File: src/rtl/snail_sequence_gen_if.sv
// snail_sequence_gen_if: command handshake (start/pattern/length/repeat/ready) and serial outputs (sequence/valid/busy/done)
interface snail_sequence_gen_if #(
  parameter int WIDTH = 8,
  parameter int REPEAT_W = 4
);
  localparam int LEN_W = $clog2(WIDTH) + 1;
  logic start_in;
  logic [WIDTH-1:0] pattern_in;
  logic [LEN_W-1:0] length_in;
  logic [REPEAT_W-1:0] repeat_in;
  logic ready_out;
  logic sequence_out;
  logic seq_valid_out;
  logic busy_out;
  logic done_out;
  modport master (
    output start_in, pattern_in, length_in, repeat_in,
    input ready_out, sequence_out, seq_valid_out, busy_out, done_out
  );
  modport slave (
    input start_in, pattern_in, length_in, repeat_in,
    output ready_out, sequence_out, seq_valid_out, busy_out, done_out
  );
endinterface

File: src/rtl/snail_sequence_gen.sv
// snail_sequence_gen: serial MSB-first pattern transmitter with repeats and gaps; ports clk_in, rst_in, bus (cmd in, registered serial/status out)
module snail_sequence_gen #(
  parameter int WIDTH = 8,
  parameter int GAP_CYCLES = 2,
  parameter int REPEAT_W = 4
) (
  input logic clk_in,
  input logic rst_in,
  snail_sequence_gen_if.slave bus
);
  localparam int LEN_W = $clog2(WIDTH) + 1;
  localparam int GW = $clog2(GAP_CYCLES + 2);
  localparam logic [LEN_W-1:0] WMAX = LEN_W'(WIDTH);
  typedef enum logic [1:0] {IDLE, SHIFT, GAP, DONE} state_t;
  state_t state, state_n;
  logic [WIDTH-1:0] pat, pat_n;
  logic [LEN_W-1:0] len, len_n, idx, idx_n, len_c;
  logic [REPEAT_W-1:0] pass, pass_n;
  logic [GW-1:0] gap, gap_n;
  logic ready_r, seq_r, valid_r, busy_r, done_r;
  logic ready_n, seq_n, valid_n, busy_n, done_n;
  function automatic logic bit_at(input logic [WIDTH-1:0] p, input logic [LEN_W-1:0] i);
    return |(p & (WIDTH'(1) << i));
  endfunction
  always_comb begin
    state_n = state;
    pat_n = pat;
    len_n = len;
    idx_n = idx;
    pass_n = pass;
    gap_n = gap;
    ready_n = 1'b0;
    seq_n = 1'b0;
    valid_n = 1'b0;
    busy_n = 1'b1;
    done_n = 1'b0;
    len_c = bus.length_in > WMAX ? WMAX : bus.length_in;
    case (state)
      IDLE: begin
        ready_n = 1'b1;
        busy_n = 1'b0;
        if (bus.start_in) begin
          pat_n = bus.pattern_in;
          len_n = len_c;
          pass_n = bus.repeat_in;
          ready_n = 1'b0;
          busy_n = 1'b1;
          if (len_c == '0) begin
            state_n = DONE;
            done_n = 1'b1;
          end else begin
            state_n = SHIFT;
            idx_n = len_c - LEN_W'(1);
            seq_n = bit_at(bus.pattern_in, len_c - LEN_W'(1));
            valid_n = 1'b1;
          end
        end
      end
      SHIFT: begin
        if (idx != '0) begin
          idx_n = idx - LEN_W'(1);
          seq_n = bit_at(pat, idx - LEN_W'(1));
          valid_n = 1'b1;
        end else if (pass == '0) begin
          state_n = DONE;
          done_n = 1'b1;
        end else begin
          pass_n = pass - REPEAT_W'(1);
          if (GAP_CYCLES > 0) begin
            state_n = GAP;
            gap_n = GW'(GAP_CYCLES - 1);
          end else begin
            idx_n = len - LEN_W'(1);
            seq_n = bit_at(pat, len - LEN_W'(1));
            valid_n = 1'b1;
          end
        end
      end
      GAP: begin
        if (gap != '0) begin
          gap_n = gap - GW'(1);
        end else begin
          state_n = SHIFT;
          idx_n = len - LEN_W'(1);
          seq_n = bit_at(pat, len - LEN_W'(1));
          valid_n = 1'b1;
        end
      end
      DONE: begin
        state_n = IDLE;
        ready_n = 1'b1;
        busy_n = 1'b0;
      end
      default: state_n = IDLE;
    endcase
  end
  always_ff @(posedge clk_in) begin
    if (rst_in) begin
      state <= IDLE;
      pat <= '0;
      len <= '0;
      idx <= '0;
      pass <= '0;
      gap <= '0;
      ready_r <= 1'b1;
      seq_r <= 1'b0;
      valid_r <= 1'b0;
      busy_r <= 1'b0;
      done_r <= 1'b0;
    end else begin
      state <= state_n;
      pat <= pat_n;
      len <= len_n;
      idx <= idx_n;
      pass <= pass_n;
      gap <= gap_n;
      ready_r <= ready_n;
      seq_r <= seq_n;
      valid_r <= valid_n;
      busy_r <= busy_n;
      done_r <= done_n;
    end
  end
  assign bus.ready_out = ready_r;
  assign bus.sequence_out = seq_r;
  assign bus.seq_valid_out = valid_r;
  assign bus.busy_out = busy_r;
  assign bus.done_out = done_r;
endmodule

File: src/flat_wrapper.sv
// flat-port wrapper written by rule: the top's interface ports become plain ports
module snail_sequence_gen_flat 
#(
  parameter int WIDTH = 8,
  parameter int GAP_CYCLES = 2,
  parameter int REPEAT_W = 4
)
  (clk_in, rst_in, bus_start_in, bus_pattern_in, bus_length_in, bus_repeat_in, bus_ready_out, bus_sequence_out, bus_seq_valid_out, bus_busy_out, bus_done_out);
  snail_sequence_gen_if #(.WIDTH(WIDTH), .REPEAT_W(REPEAT_W)) bus_i ();
  input logic clk_in;
  input logic rst_in;
  input wire logic [$bits(bus_i.start_in)-1:0] bus_start_in;
  input wire logic [$bits(bus_i.pattern_in)-1:0] bus_pattern_in;
  input wire logic [$bits(bus_i.length_in)-1:0] bus_length_in;
  input wire logic [$bits(bus_i.repeat_in)-1:0] bus_repeat_in;
  output wire logic [$bits(bus_i.ready_out)-1:0] bus_ready_out;
  output wire logic [$bits(bus_i.sequence_out)-1:0] bus_sequence_out;
  output wire logic [$bits(bus_i.seq_valid_out)-1:0] bus_seq_valid_out;
  output wire logic [$bits(bus_i.busy_out)-1:0] bus_busy_out;
  output wire logic [$bits(bus_i.done_out)-1:0] bus_done_out;
  assign bus_i.start_in = bus_start_in;
  assign bus_i.pattern_in = bus_pattern_in;
  assign bus_i.length_in = bus_length_in;
  assign bus_i.repeat_in = bus_repeat_in;
  assign bus_ready_out = bus_i.ready_out;
  assign bus_sequence_out = bus_i.sequence_out;
  assign bus_seq_valid_out = bus_i.seq_valid_out;
  assign bus_busy_out = bus_i.busy_out;
  assign bus_done_out = bus_i.done_out;
  snail_sequence_gen #(.WIDTH(WIDTH), .GAP_CYCLES(GAP_CYCLES), .REPEAT_W(REPEAT_W)) u_core (.clk_in(clk_in), .rst_in(rst_in), .bus(bus_i));
endmodule
File: config.mk
export PLATFORM = asap7
export DESIGN_NAME = snail_sequence_gen_flat
export DESIGN_NICKNAME = d
export VERILOG_FILES = /design/src/rtl/snail_sequence_gen_if.sv /design/src/rtl/snail_sequence_gen.sv /design/src/flat_wrapper.sv
export SDC_FILE = /design/constraint.sdc
export NUM_CORES = 1
export LEC_CHECK = 0
export BUFFER_PORTS_ARGS = -buffer_cell BUFx4_ASAP7_75t_R
export CAP_MARGIN = 0
export CORE_MARGIN = 1.2
export CORE_UTILIZATION = 60
export CORNER = TC
export CTS_BUF_LIST = BUFx8_ASAP7_75t_R
export DETAILED_ROUTE_END_ITERATION = 10
export GPL_ROUTABILITY_DRIVEN = 0
export HOLD_SLACK_MARGIN = 6.0
export MAX_ROUTING_LAYER = M5
export PLACE_DENSITY = 0.88
export SYNTH_ARGS = -nofsm -noshare
export SYNTH_HDL_FRONTEND = slang
export SYNTH_SLANG_ARGS = --single-unit
File: constraint.sdc
# times in ps, capacitances in fF
create_clock -name clk_in -period 310 [get_ports clk_in]
set_clock_uncertainty 15 [all_clocks]
set_input_delay 62 -clock clk_in [delete_from_list [all_inputs] [get_ports clk_in]]
set_output_delay 62 -clock clk_in [all_outputs]
set_load 0.5 [all_outputs]
File: asap7_excerpts/config.mk
# Excerpt of asap7/config.mk
# A value set with ?= is a default, which the design's own settings replace.
export DONT_USE_CELLS          = *x1p*_ASAP7* *xp*_ASAP7*
export DONT_USE_CELLS          += SDF* ICG*
export PLACE_DENSITY ?= 0.60
export MIN_ROUTING_LAYER       ?= M2
export MIN_CLK_ROUTING_LAYER   ?= M4
export MAX_ROUTING_LAYER       ?= M7
File: asap7_excerpts/tech.lef
# Excerpt of asap7/lef/asap7_tech_1x_201209.lef
LAYER M2
  TYPE ROUTING ;
  DIRECTION HORIZONTAL ;
  WIDTH 0.018 ;
  PITCH 0.045 0.036 ;
END M2
LAYER M3
  TYPE ROUTING ;
  DIRECTION VERTICAL ;
  PITCH 0.036 ;
  WIDTH 0.018 ;
END M3
LAYER M4
  TYPE ROUTING ;
  DIRECTION HORIZONTAL ;
  PITCH 0.048 ;
  WIDTH 0.024 ;
END M4
LAYER M5
  TYPE ROUTING ;
  DIRECTION VERTICAL ;
  PITCH 0.048 ;
  WIDTH 0.024 ;
END M5
LAYER M6
  TYPE ROUTING ;
  DIRECTION HORIZONTAL ;
  PITCH 0.064 ;
  WIDTH 0.032 ;
END M6
LAYER M7
  TYPE ROUTING ;
  DIRECTION VERTICAL ;
  PITCH 0.064 ;
  WIDTH 0.032 ;
  TYPE ROUTING ;
  DIRECTION VERTICAL ;
END M7
# Excerpt of asap7/lef/asap7sc7p5t_28_R_1x_220121a.lef
SITE asap7sc7p5t
  CLASS CORE ;
  SIZE 0.054 BY 0.270 ;
END asap7sc7p5t
File: asap7_excerpts/setRC.tcl
# Excerpt of asap7/setRC.tcl
# kohm/um and fF/um, for estimates until the routed wires are extracted.
set_layer_rc -layer M2 -resistance 4.62311E-02 -capacitance 1.84542E-01
set_layer_rc -layer M3 -resistance 3.63251E-02 -capacitance 1.53955E-01
set_layer_rc -layer M4 -resistance 2.03083E-02 -capacitance 1.89434E-01
set_layer_rc -layer M5 -resistance 1.93005E-02 -capacitance 1.71593E-01
set_layer_rc -layer M6 -resistance 1.18619E-02 -capacitance 1.76146E-01
set_layer_rc -layer M7 -resistance 1.25311E-02 -capacitance 1.47030E-01
set_wire_rc -signal -resistance 3.23151E-02 -capacitance 1.73323E-01
set_wire_rc -clock -resistance 5.13971E-02 -capacitance 1.44549E-01
File: asap7_excerpts/cells.lib
/* Parts of the Liberty data used for synthesis and timing (excerpt, values as in the source). It
   holds, for a selection of cell families, the type with the most instances after synthesis (run
   1). Some cells of the worst setup path after synthesis (run 1) are included. Some of that path's
   arcs have their delay table, with only the index points near the path's slews and loads. Where
   several tables fit an arc's edges, the slowest sets its delay; tables that set no delay on this
   path are left out. The other tables are samples, cut to their first index points. All files have
   the units and conditions of the first. Other cells, attributes and tables are omitted. */
/* asap7/lib/NLDM/asap7sc7p5t_AO_RVT_TT_nldm_211120.lib.gz */
library (asap7sc7p5t_AO_RVT_TT_nldm_211120) {
  delay_model : table_lookup;
  capacitive_load_unit (1,ff);
  leakage_power_unit : "1pW";
  time_unit : "1ps";
  voltage_unit : "1V";
  nom_temperature : 25;
  nom_voltage : 0.7;
  operating_conditions (PVT_0P7V_25C) {
    process : 1;
    temperature : 25;
    voltage : 0.7;
  }
  lu_table_template (delay_template_7x7_x1) {
    variable_1 : input_net_transition;
    variable_2 : total_output_net_capacitance;
  }
  cell (AO21x1_ASAP7_75t_R) {
    area : 0.08748;
    pin (Y) {
      direction : output;
      function : "(A1 * A2) + (B)";
      max_capacitance : 46.08;
      timing () {
        related_pin : "B";
        timing_sense : positive_unate;
        timing_type : combinational;
        when : "(!A1 * A2)";
        cell_rise (delay_template_7x7_x1) {
          index_1 ("20, 40, 80");
          index_2 ("0.72, 1.44, 2.88");
          values ( \
            "18.483, 21.5831, 27.4473", \
            "22.6296, 25.7789, 31.7062", \
            "28.2606, 31.4882, 37.377" \
          );
        }
      }
    }
    pin (A1) {
      direction : input;
      capacitance : 0.556025;
    }
    pin (A2) {
      direction : input;
      capacitance : 0.57002;
    }
    pin (B) {
      direction : input;
      capacitance : 0.570737;
    }
  }
  cell (AOI211x1_ASAP7_75t_R) {
    area : 0.17496;
    pin (Y) {
      direction : output;
      function : "(!A1 * !B * !C) + (!A2 * !B * !C)";
      max_capacitance : 46.08;
      timing () {
        related_pin : "C";
        timing_sense : negative_unate;
        timing_type : combinational;
        when : "(!A1 * A2 * !B)";
        cell_rise (delay_template_7x7_x1) {
          index_1 ("10, 20");
          index_2 ("2.88, 5.76");
          values ( \
            "26.2581, 42.9843", \
            "29.0592, 45.8509" \
          );
        }
      }
    }
    pin (A1) {
      direction : input;
      capacitance : 0.821352;
    }
    pin (A2) {
      direction : input;
      capacitance : 0.905058;
    }
    pin (B) {
      direction : input;
      capacitance : 0.880672;
    }
    pin (C) {
      direction : input;
      capacitance : 0.96419;
    }
  }
}
/* asap7/lib/NLDM/asap7sc7p5t_INVBUF_RVT_TT_nldm_220122.lib.gz */
library (asap7sc7p5t_INVBUF_RVT_TT_nldm_211120) {
  cell (INVx1_ASAP7_75t_R) {
    area : 0.04374;
    leakage_power () {
      value : 51.1588;
    }
    pin (Y) {
      direction : output;
      function : "!A";
      max_capacitance : 46.08;
    }
    pin (A) {
      direction : input;
      capacitance : 0.619928;
    }
  }
}
/* asap7/lib/NLDM/asap7sc7p5t_OA_RVT_TT_nldm_211120.lib.gz */
library (asap7sc7p5t_OA_RVT_TT_nldm_211120) {
  lu_table_template (delay_template_7x7_x1) {
    variable_1 : input_net_transition;
    variable_2 : total_output_net_capacitance;
  }
  cell (OA211x2_ASAP7_75t_R) {
    area : 0.11664;
    leakage_power () {
      value : 158.446;
    }
    pin (Y) {
      direction : output;
      function : "(A1 * B * C) + (A2 * B * C)";
      max_capacitance : 92.16;
      timing () {
        related_pin : "A2";
        timing_sense : positive_unate;
        timing_type : combinational;
        cell_rise (delay_template_7x7_x1) {
          index_1 ("5, 10");
          index_2 ("1.44, 2.88");
          values ( \
            "25.6202, 29.7488", \
            "26.9436, 31.0814" \
          );
        }
      }
    }
    pin (A1) {
      direction : input;
      capacitance : 0.488092;
    }
    pin (A2) {
      direction : input;
      capacitance : 0.516908;
    }
    pin (B) {
      direction : input;
      capacitance : 0.393812;
    }
    pin (C) {
      direction : input;
      capacitance : 0.404454;
    }
  }
}
/* asap7/lib/NLDM/asap7sc7p5t_SEQ_RVT_TT_nldm_220123.lib */
library (asap7sc7p5t_SEQ_RVT_TT_nldm_220123) {
  lu_table_template (delay_template_7x7) {
    variable_1 : input_net_transition;
    variable_2 : total_output_net_capacitance;
  }
  power_lut_template (passive_power_template_7x1) {
    variable_1 : input_transition_time;
  }
  cell (DFFHQNx1_ASAP7_75t_R) {
    area : 0.2916;
    leakage_power () {
      value : 229.737;
    }
    pin (QN) {
      direction : output;
      function : "IQN";
      max_capacitance : 46.08;
      timing () {
        related_pin : "CLK";
        timing_sense : non_unate;
        timing_type : rising_edge;
        cell_rise (delay_template_7x7) {
          index_1 ("5, 10, 20");
          index_2 ("2.88, 5.76, 11.52");
          values ( \
            "59.6949, 73.0025, 96.6372", \
            "61.4278, 74.7336, 98.3684", \
            "64.6866, 77.9935, 101.628" \
          );
        }
      }
    }
    pin (CLK) {
      direction : input;
      capacitance : 0.474736;
      internal_power () {
        when : "(!D * !QN)";
        fall_power (passive_power_template_7x1) {
          index_1 ("5, 10, 20");
          values ( \
            "0.573837, 0.570405, 0.564506" \
          );
        }
      }
    }
    pin (D) {
      direction : input;
      capacitance : 0.558822;
    }
    ff (IQN,IQNN) {
      clocked_on : "CLK";
      next_state : "!D";
    }
  }
}
/* asap7/lib/NLDM/asap7sc7p5t_SIMPLE_RVT_TT_nldm_211120.lib.gz */
library (asap7sc7p5t_SIMPLE_RVT_TT_nldm_211120) {
  lu_table_template (delay_template_7x7_x1) {
    variable_1 : input_net_transition;
    variable_2 : total_output_net_capacitance;
  }
  cell (AND2x4_ASAP7_75t_R) {
    area : 0.1458;
    pin (Y) {
      direction : output;
      function : "(A * B)";
      max_capacitance : 184.32;
      timing () {
        related_pin : "B";
        timing_sense : positive_unate;
        timing_type : combinational;
        cell_rise (delay_template_7x7_x1) {
          index_1 ("10, 20");
          index_2 ("2.88, 5.76");
          values ( \
            "20.1789, 23.7591", \
            "23.3771, 26.9482" \
          );
        }
      }
    }
    pin (A) {
      direction : input;
      capacitance : 1.02282;
    }
    pin (B) {
      direction : input;
      capacitance : 0.986417;
    }
  }
  cell (AND3x2_ASAP7_75t_R) {
    area : 0.10206;
    pin (Y) {
      direction : output;
      function : "(A * B * C)";
      max_capacitance : 92.16;
      timing () {
        related_pin : "A";
        timing_sense : positive_unate;
        timing_type : combinational;
        cell_rise (delay_template_7x7_x1) {
          index_1 ("40, 80");
          index_2 ("1.44, 2.88");
          values ( \
            "36.7671, 40.9843", \
            "45.1883, 49.5315" \
          );
        }
      }
    }
    pin (A) {
      direction : input;
      capacitance : 0.590458;
    }
    pin (B) {
      direction : input;
      capacitance : 0.550805;
    }
    pin (C) {
      direction : input;
      capacitance : 0.584114;
    }
  }
  cell (NOR2x2_ASAP7_75t_R) {
    area : 0.1458;
    pin (Y) {
      direction : output;
      function : "(!A * !B)";
      max_capacitance : 92.16;
      timing () {
        related_pin : "B";
        timing_sense : negative_unate;
        timing_type : combinational;
        cell_fall (delay_template_7x7_x1) {
          index_1 ("10, 20");
          index_2 ("1.44, 2.88");
          values ( \
            "9.17407, 11.6296", \
            "11.8038, 14.945" \
          );
        }
      }
    }
    pin (A) {
      direction : input;
      capacitance : 1.93079;
    }
    pin (B) {
      direction : input;
      capacitance : 2.05083;
    }
  }
}
### Word-level counts from Yosys, hierarchy flattened

Cells that the tools add are included.

* bits in registers: 29
* bits of input ports: 19
* output and inout port bits: 5
* word-level logic and storage cells: 88

* add/sub/neg operators: 5
* order comparisons: 1
* equal/unequal tests: 10
* shift operators: 3
* muxes and demuxes: 39
* bitwise gates (word level): 3
* reductions and logical operators: 16

Operators by type and width (count)
* 2-to-1 mux 4 bit: 8
* bitwise AND 8 bit: 3
* OR reduction 8 bit: 3
* left shift 1 x 4 -> 8 bit, first input constant: 3
* subtractor 4 x 1 -> 4 bit, second input constant: 4
* 2-to-1 mux 1 bit: 15
* 2-to-1 mux 2 bit: 7
* case mux 4 bit (3 select lines): 1
* inequality test 2 bit, second input constant: 5
* zero test 4 bit: 2
* case mux 2 bit (4 select lines): 1
* case mux 4 bit (2 select lines): 1
* AND reduction 4 bit: 2
* case mux 1 bit (2 select lines): 3
* case mux 1 bit (3 select lines): 2
* nonzero test 2 bit: 3
* AND reduction 5 bit: 1
* equality test 2 bit, second input constant: 2
* greater-than comparator 4 bit, second input constant: 1
* inequality test 2 x 1 -> 1 bit, second input constant: 2
* case mux 2 bit (2 select lines): 1
* nonzero test 4 bit: 1
* AND reduction 3 bit: 1
* nonzero test 3 bit: 1
* other kinds (4): 4

### Logic depth before layout (Yosys ltp)

Gate-level depths: netlist (run 1).

* depth in word-level cells: 9
* gate-level depth with buffers: 7
* mapped depth without buffers: 6

### Worst setup path after synthesis (run 1)

OpenSTA, ideal clock, no wires.

* path type: flip-flop to flip-flop
* start point: register u_core.idx[0]
* end point: register u_core.idx[3]
* setup time: 20.1 ps
* arrival time: 227.0 ps
* required time: 274.9 ps
* path slack: 47.9 ps
* cell stages (with the launch flop): 7
* buffers on the path: 0
* clock period less this slack: 262.1 ps
* path through: DFFHQNx1 > AND3x2 > AND2x4 > NOR2x2 > AOI211x1 > AO21x1 > OA211x2

* cells in the longest elaborated chain, start to end: 3
* elaborated cells on any way between the ends: 6
* classes of those cells: 1 x add/sub; 1 x eq/ne; 2 x mux; 2 x reduce/logical

Ends and longest elaborated chain
* start, declared: line snail_sequence_gen.sv:17 `logic [LEN_W-1:0] len, len_n, idx, idx_n, len_c;`
* start signal, assigned: line snail_sequence_gen.sv:114 `idx <= idx_n;`
* subtractor 4 x 1 -> 4 bit or nonzero test 4 bit (tied branches): line snail_sequence_gen.sv:61, snail_sequence_gen.sv:60
* 2-to-1 mux 4 bit or inequality test 2 x 1 -> 1 bit (tied branches)
* case mux 4 bit (3 select lines) or AND reduction 5 bit (tied branches)

Parallel ways exist; a longest one is shown, timed or not. The select of a mux whose other input is x is not followed.
A chain may end at the register's enable or synchronous reset.

### Worst setup path after layout (run 1)

* start point: register u_core.state[1]
* end point: register u_core.idx[3]

* cells in the longest elaborated chain, start to end: 3
* elaborated cells on any way between the ends: 10
* classes of those cells: 6 x eq/ne; 1 x mux; 3 x reduce/logical

Ends and longest elaborated chain
* start, declared: line snail_sequence_gen.sv:15 `state_t state, state_n;`
* start signal, assigned: line snail_sequence_gen.sv:111 `state <= state_n;`
* equality test 2 bit (tied with other cells): line snail_sequence_gen.sv:38 `case (state)`
* inequality test 2 bit (no source line) (tied with other cells)
* AND reduction 5 bit (no source line)

Parallel ways exist; a longest one is shown, timed or not.

### The excerpt's cells in the synthesized netlist (run 1)

Instances and area
* DFFHQNx1: count 29, area of all instances 8.456 µm²
* INVx1: count 25, area of all instances 1.094 µm²
* OA211x2: count 24, area of all instances 2.799 µm²
* AO21x1: count 14, area of all instances 1.225 µm²
* AOI211x1: count 3, area of all instances 0.525 µm²
* AND2x4: count 3, area of all instances 0.437 µm²
* AND3x2: count 2, area of all instances 0.204 µm²
* NOR2x2: count 1, area of all instances 0.146 µm²
* types not in the excerpt (27): count 113, area of all instances 11.781 µm²
* total: count 214, area of all instances 26.667 µm²

### Worst setup path after synthesis (run 1), arc by arc

OpenSTA, ideal clock, no wires.

* path type: flip-flop to flip-flop
* clock arrival at the launching flip-flop: 0.0 ps

Arcs
* DFFHQNx1: pins CLK->QN, edges rise->rise, input transition 0.0 ps, fanout 6, load capacitance 4.18 fF, cell delay 64.0 ps
* AND3x2: pins A->Y, edges rise->rise, input transition 47.8 ps, fanout 3, load capacitance 2.34 fF, cell delay 41.1 ps
* AND2x4: pins B->Y, edges rise->rise, input transition 19.2 ps, fanout 3, load capacitance 3.62 fF, cell delay 24.1 ps
* NOR2x2: pins B->Y, edges rise->fall, input transition 14.0 ps, fanout 2, load capacitance 1.52 fF, cell delay 10.4 ps
* AOI211x1: pins C->Y, edges fall->rise, input transition 17.1 ps, fanout 6, load capacitance 4.52 fF, cell delay 37.8 ps
* AO21x1: pins B->Y, edges rise->rise, input transition 66.2 ps, fanout 1, load capacitance 0.52 fF, cell delay 25.4 ps
* OA211x2: pins A2->Y, edges rise->rise, input transition 9.8 ps, fanout 1, load capacitance 0.56 fF, cell delay 24.3 ps

* arrival time: 227.0 ps
* required time: 274.9 ps
* path slack: 47.9 ps

==> results of run 1 <==
-- layout make-up --
type	instances	area, sq um	share of cell area [%]
Multi-Input combinational cell	147	15.70	50.78
Sequential cell	29	8.456	27.35
Timing Repair Buffer	31	3.047	9.854
Tap cell	48	1.400	4.526
Inverter	27	1.239	4.008
Clock buffer	5	0.8748	2.829
Clock inverter	3	0.2041	0.6601
-- flip-flops by register name (all words and copies together) (netlist names), 2 cells and up --
name,count
u_core.gap,2
u_core.idx,4
u_core.len,4
u_core.pass,4
u_core.pat,8
u_core.state,2
-- critical path, stage by stage, from the launching register on --
cell      delay [ps]
DFFHQNx1          71
BUFx3             37
NAND2x2           25
NOR2x2            20
AOI211x1          41
AO21x1            27
OA211x2           25
-- cells by family (layout without fill, tap and decap cells) --
kind of cell              Yosys count  in the layout  share of synthesized area [%]
xor gates and xnor gates            7              7                          4.210
buffers and inverters              38             66                          9.404
AOI/OAI and AO/OA                  66             66                          28.49
and+or+nand+nor                    74             74                          26.19
DFF                                29             29                          31.71
-- per-layer routing --
layer,vias to the layer above,global-route usage [%],wire length [microns]
M1,805,-,-
M2,1069,17.34,189
M3,112,14.26,228
M4,13,2.518,39
M5,0,2.304,11
M6,0,-,0
M7,-,-,0
-- per-stage QoR --
stage	hold WS, ps	cell area, sq um	std cells
floorplan	43.55	26.67	214
global placement	48.30	29.85	282
detailed placement	47.75	29.85	282
CTS	21.46	30.92	290
global route	21.40	30.92	290
finish	21.88	30.92	290
-- placed cells by master (no fill, tap or decap), types with 6 or more instances in the layout --
| cell | count |
|---|---|
| OR3x1 | 14 |
| AND3x1 | 10 |
| XNOR2x2 | 6 |
| INVx1 | 25 |
| BUFx3 | 8 |
| NAND2x1 | 15 |
| BUFx4 | 23 |
| OA211x2 | 24 |
| DFFHQNx1 | 29 |
| OA21x2 | 7 |
| AO21x1 | 14 |
| AOI21x1 | 6 |
| AND2x2 | 11 |
| NOR2x1 | 6 |
-- power groups by stage --
stage                     logic, mW  registers [mW]  clock network [mW]
after floorplan               0.270           0.199                   0
after global placement        0.303           0.199                   0
after detailed placement      0.305           0.200                   0
after CTS                     0.307           0.197               0.102
after global routing          0.321           0.199               0.106
final                         0.307           0.197               0.101
-- worst min path at each step --
stage             startpoint        endpoint  cells past startpoint
2_1_floorplan  u_core.len[3]   u_core.len[3]                      1
3_3_place_gp   u_core.len[3]   u_core.len[3]                      1
3_5_place_dp   u_core.len[3]   u_core.len[3]                      1
4_1_cts               rst_in  u_core.pass[1]                      2
5_1_grt               rst_in  u_core.pass[1]                      2
6_report              rst_in  u_core.pass[1]                      2
==> metrics.txt, run 1 <==
status completed; Initial Util 62.47%; syn avg cell area 0.1246 sq um; Psw 0.2152 mW; Setup crit end kind flop; first-pass GRT wire length 776 microns; CP max FO 8; hold_buf cts 0; area leader, netlist DFFHQNx1; gr ovfl total 0; Worst Setup EP u_core.idx[3]; post-layout minimum cycle time 272.5 ps; Critical Path AT 292 ps; Switching Share 35.62%; Max Root-Sink Buffers 2; internal cell power 0.3890 mW; largest net degree at the start of global routing 17; CTS Root Cell BUFx8; Final Hold Vio Count 0; CTS Buf Count 5; postcts setup bufs 0; Final setup violation count 0; antenna-violating nets left 0; Power, Total 0.6042 mW; die height 9.066 microns; reg-to-reg startpoint u_core.state[1]; Worst R2R Path Depth 6; share of layout cells above drive strength 1 42.98%; flops & latches, synth 29; max-slew violation count 0; top_reg_cell synth DFFHQNx1; Worst-Margin Slew 123.6 ps; Final Net Count 260; post-DR wirelength/cell 1.617 microns; class of the worst hold path in2reg; Post-Route Utilization 72.44%; TNS Setup 0 ps; Critical R2R Capture u_core.idx[3]; Post-Syn Nets 233; relative slew slack 61.37%; Resize count post-CTS 0; sequential share of power 32.6%; Max VDD drop 4008 uV; DR pass1 iterations 4; PD cells 19,540 nW/um^2; Max-Cap Viols 0; vias in the first global route 1,799; top-count cell post-synth DFFHQNx1; Yosys top cell area share 31.71%; worst-skew pair later-pin latency 46 ps; Filler cells 224; Max Fclk 3670 MHz; RSZ-0062 raised after global routing no; synth top area cells DFFHQNx1, OA211x2, NAND2x1; Synth Instances 214; Clock power frac 16.7%; Lkg Pwr 26.53 nW; synth unique cells 35; ys async rst share 0%; # IOs 24; worst setup path start u_core.state[1]; Crit Path Class reg2reg; Seq/Total Area, Yosys 31.71%; synth warn 1; crit share post-route 87.89%; core area 42.69 sq um; row cnt 24; die width 9.066 microns; clock slew at reported path FFs 14 ps; PnR worst setup slack 37.54 ps; H-tree depth reported by CTS 2; number of diodes 0; Port Buffers 23; crit path launch type flop; CTS tree built; cell area after synthesis 26.67 sq um; DR vias/cell 6.893; Routed WL 469 microns; Tot GR Track Use 9.756%; DR vias 1,999; die area 82.19 sq um; DRC Markers 0; Worst EP required 330 ps; HPWL Detailed 368.5 microns; pre-CTS WS 21.78 ps; most frequent cells after synthesis DFFHQNx1, INVx1, OA211x2, NAND2x1; combinational share of power 50.7%; worst reg2reg setup slack 38 ps; Starting DRT DRC Count 26; Area growth syn-to-layout 15.96%; Sink Count 29
Power figures use the tool's default switching activity.
==> run 2, diff against run 1 <==
--- a/config.mk
+++ b/config.mk
@@ -8,14 +8,13 @@
 export BUFFER_PORTS_ARGS = -buffer_cell BUFx4_ASAP7_75t_R
 export CAP_MARGIN = 0
 export CORE_MARGIN = 1.2
-export CORE_UTILIZATION = 60
+export CORE_UTILIZATION = 45
 export CORNER = TC
 export CTS_BUF_LIST = BUFx8_ASAP7_75t_R
 export DETAILED_ROUTE_END_ITERATION = 10
 export GPL_ROUTABILITY_DRIVEN = 0
-export HOLD_SLACK_MARGIN = 6.0
 export MAX_ROUTING_LAYER = M5
-export PLACE_DENSITY = 0.88
+export PLACE_DENSITY = 0.71
 export SYNTH_ARGS = -nofsm -noshare
 export SYNTH_HDL_FRONTEND = slang
 export SYNTH_SLANG_ARGS = --single-unit
==> metrics.txt, run 2 (same netlist as run 1, synthesis figures left out) <==
DR vias/cell 6.554; Resize count post-CTS 0; most frequent cells in the layout DFFHQNx1, INVx1, OA211x2; number of diodes 0; hold depth 2; slowest CP cell DFFHQNx1; HPWL Detailed 385.8 microns; Max Root-Sink Buffers 2; hold_buf cts 0; Initial Util 48.04%; Final setup violation count 0; Starting DRT DRC Count 15; most common cell after layout, fill and taps aside DFFHQNx1; PD cells 19,640 nW/um^2; Final Net Count 261; Post-Route Utilization 56.21%; CTS tree built; busiest grt layer M2; WL M2 222 microns; Max VDD drop 3033 uV; worst reg2reg setup slack 21 ps; Worst R2R Path Depth 6; crit share post-route 93.08%; TNS Setup 0 ps; CTS Root Cell BUFx8; Final Hold Vio Count 0; Filler cells 314; status completed; Setup crit end kind flop; share of layout cells above drive strength 1 42.56%; grt M3 use 11.40%; critical path buffer and inverter count 1; CTS Buf Count 5; slowest stage delay, CP 79 ps; M4 global-route usage 1.774%; Tot GR Track Use 8.216%; reg-to-reg startpoint u_core.state[1]; crit path launch type flop; antenna-violating nets left 0; post-layout minimum cycle time 288.5 ps; DRC Markers 0; Critical R2R Capture u_core.idx[2]; DR vias 1,940; Sink Count 29; CP max FO 12; RSZ-0062 raised after global routing no; Port Buffers 23; Routed WL 502 microns; gr ovfl total 0; Worst EP required 336 ps; Max-Cap Viols 0; routed wl M3 232 microns; class of the worst hold path in2reg; clock slew at reported path FFs 13 ps; delay-heaviest family, CP simple AND/OR/NAND/NOR gates; crit-path cells INVx4 -> AND2x4 -> AND3x4 -> AOI211x1 -> OR3x1 -> OA211x2; DR pass1 iterations 2; relative slew slack 60.95%; # IOs 24; Worst-Margin Slew 124.9 ps; non-filler cells, final 296; Largest register FFs 8; H-tree depth reported by CTS 2; postcts setup bufs 0; Largest Register u_core.pat; Max Fclk 3466 MHz; GRT M2 Usage 15.63%; max-slew violation count 0; wire length on M4 33 microns; worst hold start rst_in; WHS Endpoint u_core.pass[1]; placed cells 289; Critical Path AT 315 ps; worst-skew pair later-pin latency 47 ps; row cnt 27; core area 55.51 sq um; first-pass GRT wire length 812 microns; largest net degree at the start of global routing 17; Crit Path Class reg2reg; die width 10.10 microns; vias in the first global route 1,757; die height 10.10 microns; Area growth syn-to-layout 17.00%; Lkg Pwr 26.68 nW; post-DR wirelength/cell 1.696 microns; die area 102.0 sq um
==> run 2: how the worst max path moves through the flow <==
stage / cells after the start / startpoint / slack, ps / to
finish: 6 / u_core.state[1] / 21 / u_core.idx[2]
global route: 4 / u_core.state[1] / 11 / u_core.pat[6]
global placement: 6 / bus_length_in[0] / 23 / u_core.idx[3]
detailed placement: 6 / bus_length_in[0] / 20 / u_core.idx[2]
floorplan: 6 / u_core.idx[0] / 48 / u_core.idx[3]
CTS: 6 / u_core.state[1] / 22 / u_core.idx[2]
==> run 2: cell type report <==
cell class	instances	area [sq um]	share of cell area, %
clock buffers	6	1.050	3.364
clock inverters	1	0.04374	0.1402
inverters	27	1.239	3.972
multi-input cells	147	15.70	50.33
flip-flops and latches	29	8.456	27.10
well taps	54	1.575	5.047
repair buffers	32	3.135	10.05
==> run 2: per-stage QoR <==
| stage | power, mW | hold slack, ps | setup slack, ps | cell area [sq um] |
|---|---|---|---|---|
| final | 0.6127 | 21.31 | 21.47 | 31.20 |
| after global routing | 0.6351 | 22.38 | 11.39 | 31.20 |
| after CTS | 0.6144 | 21.10 | 22.00 | 31.20 |
| after detailed placement | 0.5103 | 48.96 | 20.11 | 30.11 |
| after global placement | 0.5088 | 48.45 | 23.14 | 30.11 |
| after floorplan | 0.4695 | 43.55 | 47.86 | 26.67 |
==> run 2: layer usage <==
layer / part of all wire, % / up-vias
M1: - / 806
M5: 2.6 / 0
M6: 0 / 0
M2: 44 / 1024
M7: 0 / -
M4: 6.6 / 17
M3: 46 / 93
==> run 2: power breakdown <==
part	switching, mW	leakage (nW)	internal, mW
Sequential	0.0274	6.54	0.168
Clock	0.0389	1.46	0.0660
Combinational	0.147	18.7	0.165
Total	0.213	26.7	0.399
==> run 3, diff against run 2 <==
--- a/config.mk
+++ b/config.mk
@@ -7,7 +7,7 @@
 export LEC_CHECK = 0
 export BUFFER_PORTS_ARGS = -buffer_cell BUFx4_ASAP7_75t_R
 export CAP_MARGIN = 0
-export CORE_MARGIN = 1.2
+export CORE_MARGIN = 1
 export CORE_UTILIZATION = 45
 export CORNER = TC
 export CTS_BUF_LIST = BUFx8_ASAP7_75t_R
@@ -15,6 +15,8 @@
 export GPL_ROUTABILITY_DRIVEN = 0
 export MAX_ROUTING_LAYER = M5
 export PLACE_DENSITY = 0.71
+export RECOVER_POWER = 100
+export SKIP_CTS_REPAIR_TIMING = 1
 export SYNTH_ARGS = -nofsm -noshare
 export SYNTH_HDL_FRONTEND = slang
 export SYNTH_SLANG_ARGS = --single-unit
==> metrics.txt, run 3 (same netlist as run 1, synthesis figures left out) <==
status completed; vias in the first global route 1,856; Max Fclk 3493 MHz; CTS Root Cell BUFx8; critical path buffer and inverter count 1; post-layout minimum cycle time 286.3 ps; CTS Buf Count 5; most common cell after layout, fill and taps aside DFFHQNx1; core area 57.97 sq um; crit share post-route 92.36%; Final Hold Vio Count 0; relative slew slack 61.93%; delay-heaviest family, CP simple AND/OR/NAND/NOR gates; WL M2 216 microns; Worst EP required 331 ps; crit-path cells BUFx2 -> NAND2x2 -> OA21x2 -> AND2x2 -> AO21x1 -> AND3x2; Largest register FFs 8; Routed WL 489 microns; share of layout cells above drive strength 1 43.21%; H-tree depth reported by CTS 2; # IOs 24; CP max FO 8; Largest Register u_core.pat; Setup crit end kind flop; DRC Markers 0; Max-Cap Viols 0; first-pass GRT wire length 841 microns; top sig layer M5; slowest CP cell DFFHQNx1; Area growth syn-to-layout 16.67%; DR pass1 iterations 3; Port Buffers 23; Sink Count 29; non-filler cells, final 299; Max Root-Sink Buffers 2; clock slew at reported path FFs 13 ps; Max VDD drop 4057 uV; Tot GR Track Use 8.684%; die width 9.698 microns; die area 94.05 sq um; routed wl M3 228 microns; wire length on M4 27 microns; antenna-violating nets left 0; CTS tree built; HPWL Detailed 383.1 microns; DR vias 1,941; Critical Path AT 307 ps; largest net degree at the start of global routing 16; die height 9.698 microns; Lkg Pwr 26.34 nW; crit path launch type flop; Worst Hold Margin 21.74 ps; placed cells 291; class of the worst hold path in2reg; worst-skew pair later-pin latency 47 ps; Final setup violation count 0; most frequent cells in the layout DFFHQNx1, INVx1, OA211x2; TNS Setup 0 ps; RSZ-0062 raised after global routing no; Initial Util 46.00%; max-slew violation count 0; PD cells 19,350 nW/um^2; Starting DRT DRC Count 36; DR vias/cell 6.492; slowest stage delay, CP 75 ps; Worst-Margin Slew 121.8 ps; Final Net Count 261; number of diodes 0; row cnt 28; gr ovfl total 0; post-DR wirelength/cell 1.635 microns; Crit Path Class reg2reg
## run 3: cell count changes in the layout (fill, tap and decap cells not counted), sizes merged
cell / delta
INV: +2
BUF: -1
## run 3: report_power, final
part | internal, mW | switching, mW
clock network | 0.0578 | 0.0432
registers | 0.168 | 0.0288
logic | 0.160 | 0.144
total | 0.386 | 0.216
## run 3: metrics by stage
step | power (mW) | instance area (sq um) | util (%) | worst slack (ps)
2_1_floorplan | 0.4695 | 26.67 | - | 47.86
3_3_place_gp | 0.5080 | 30.22 | 52.14 | 23.27
3_5_place_dp | 0.5096 | 30.22 | 52.14 | 20.55
4_1_cts | 0.6092 | 31.30 | 54.00 | 34.59
5_1_grt | 0.6251 | 31.11 | 53.67 | 16.22
6_report | 0.6021 | 31.11 | 53.67 | 23.67
## run 3: final timing paths
check	cells past startpoint	start	endpoint	slack (ps)
max	6	u_core.state[1]	u_core.pass[2]	24
min	2	rst_in	u_core.pass[1]	22
max reg2reg	6	u_core.state[1]	u_core.pass[2]	24
min reg2reg	1	u_core.len[3]	u_core.len[3]	49
## run 3: final cells by class
type                    instances  area (sq um)
inverters                      27         1.239
repair buffers                 32         3.062
multi-input cells             147         15.64
flip-flops and latches         29         8.456
fillers                       310         26.86
clock buffers                   5        0.8748
well taps                      56         1.633
clock inverters                 3        0.2041
## run 3: metal layers
layer / up-vias / GRT usage (%)
M7: - / -
M6: 0 / -
M5: 0 / 2.375
M4: 17 / 1.603
M3: 85 / 12.56
M2: 1032 / 16.02
M1: 807 / -
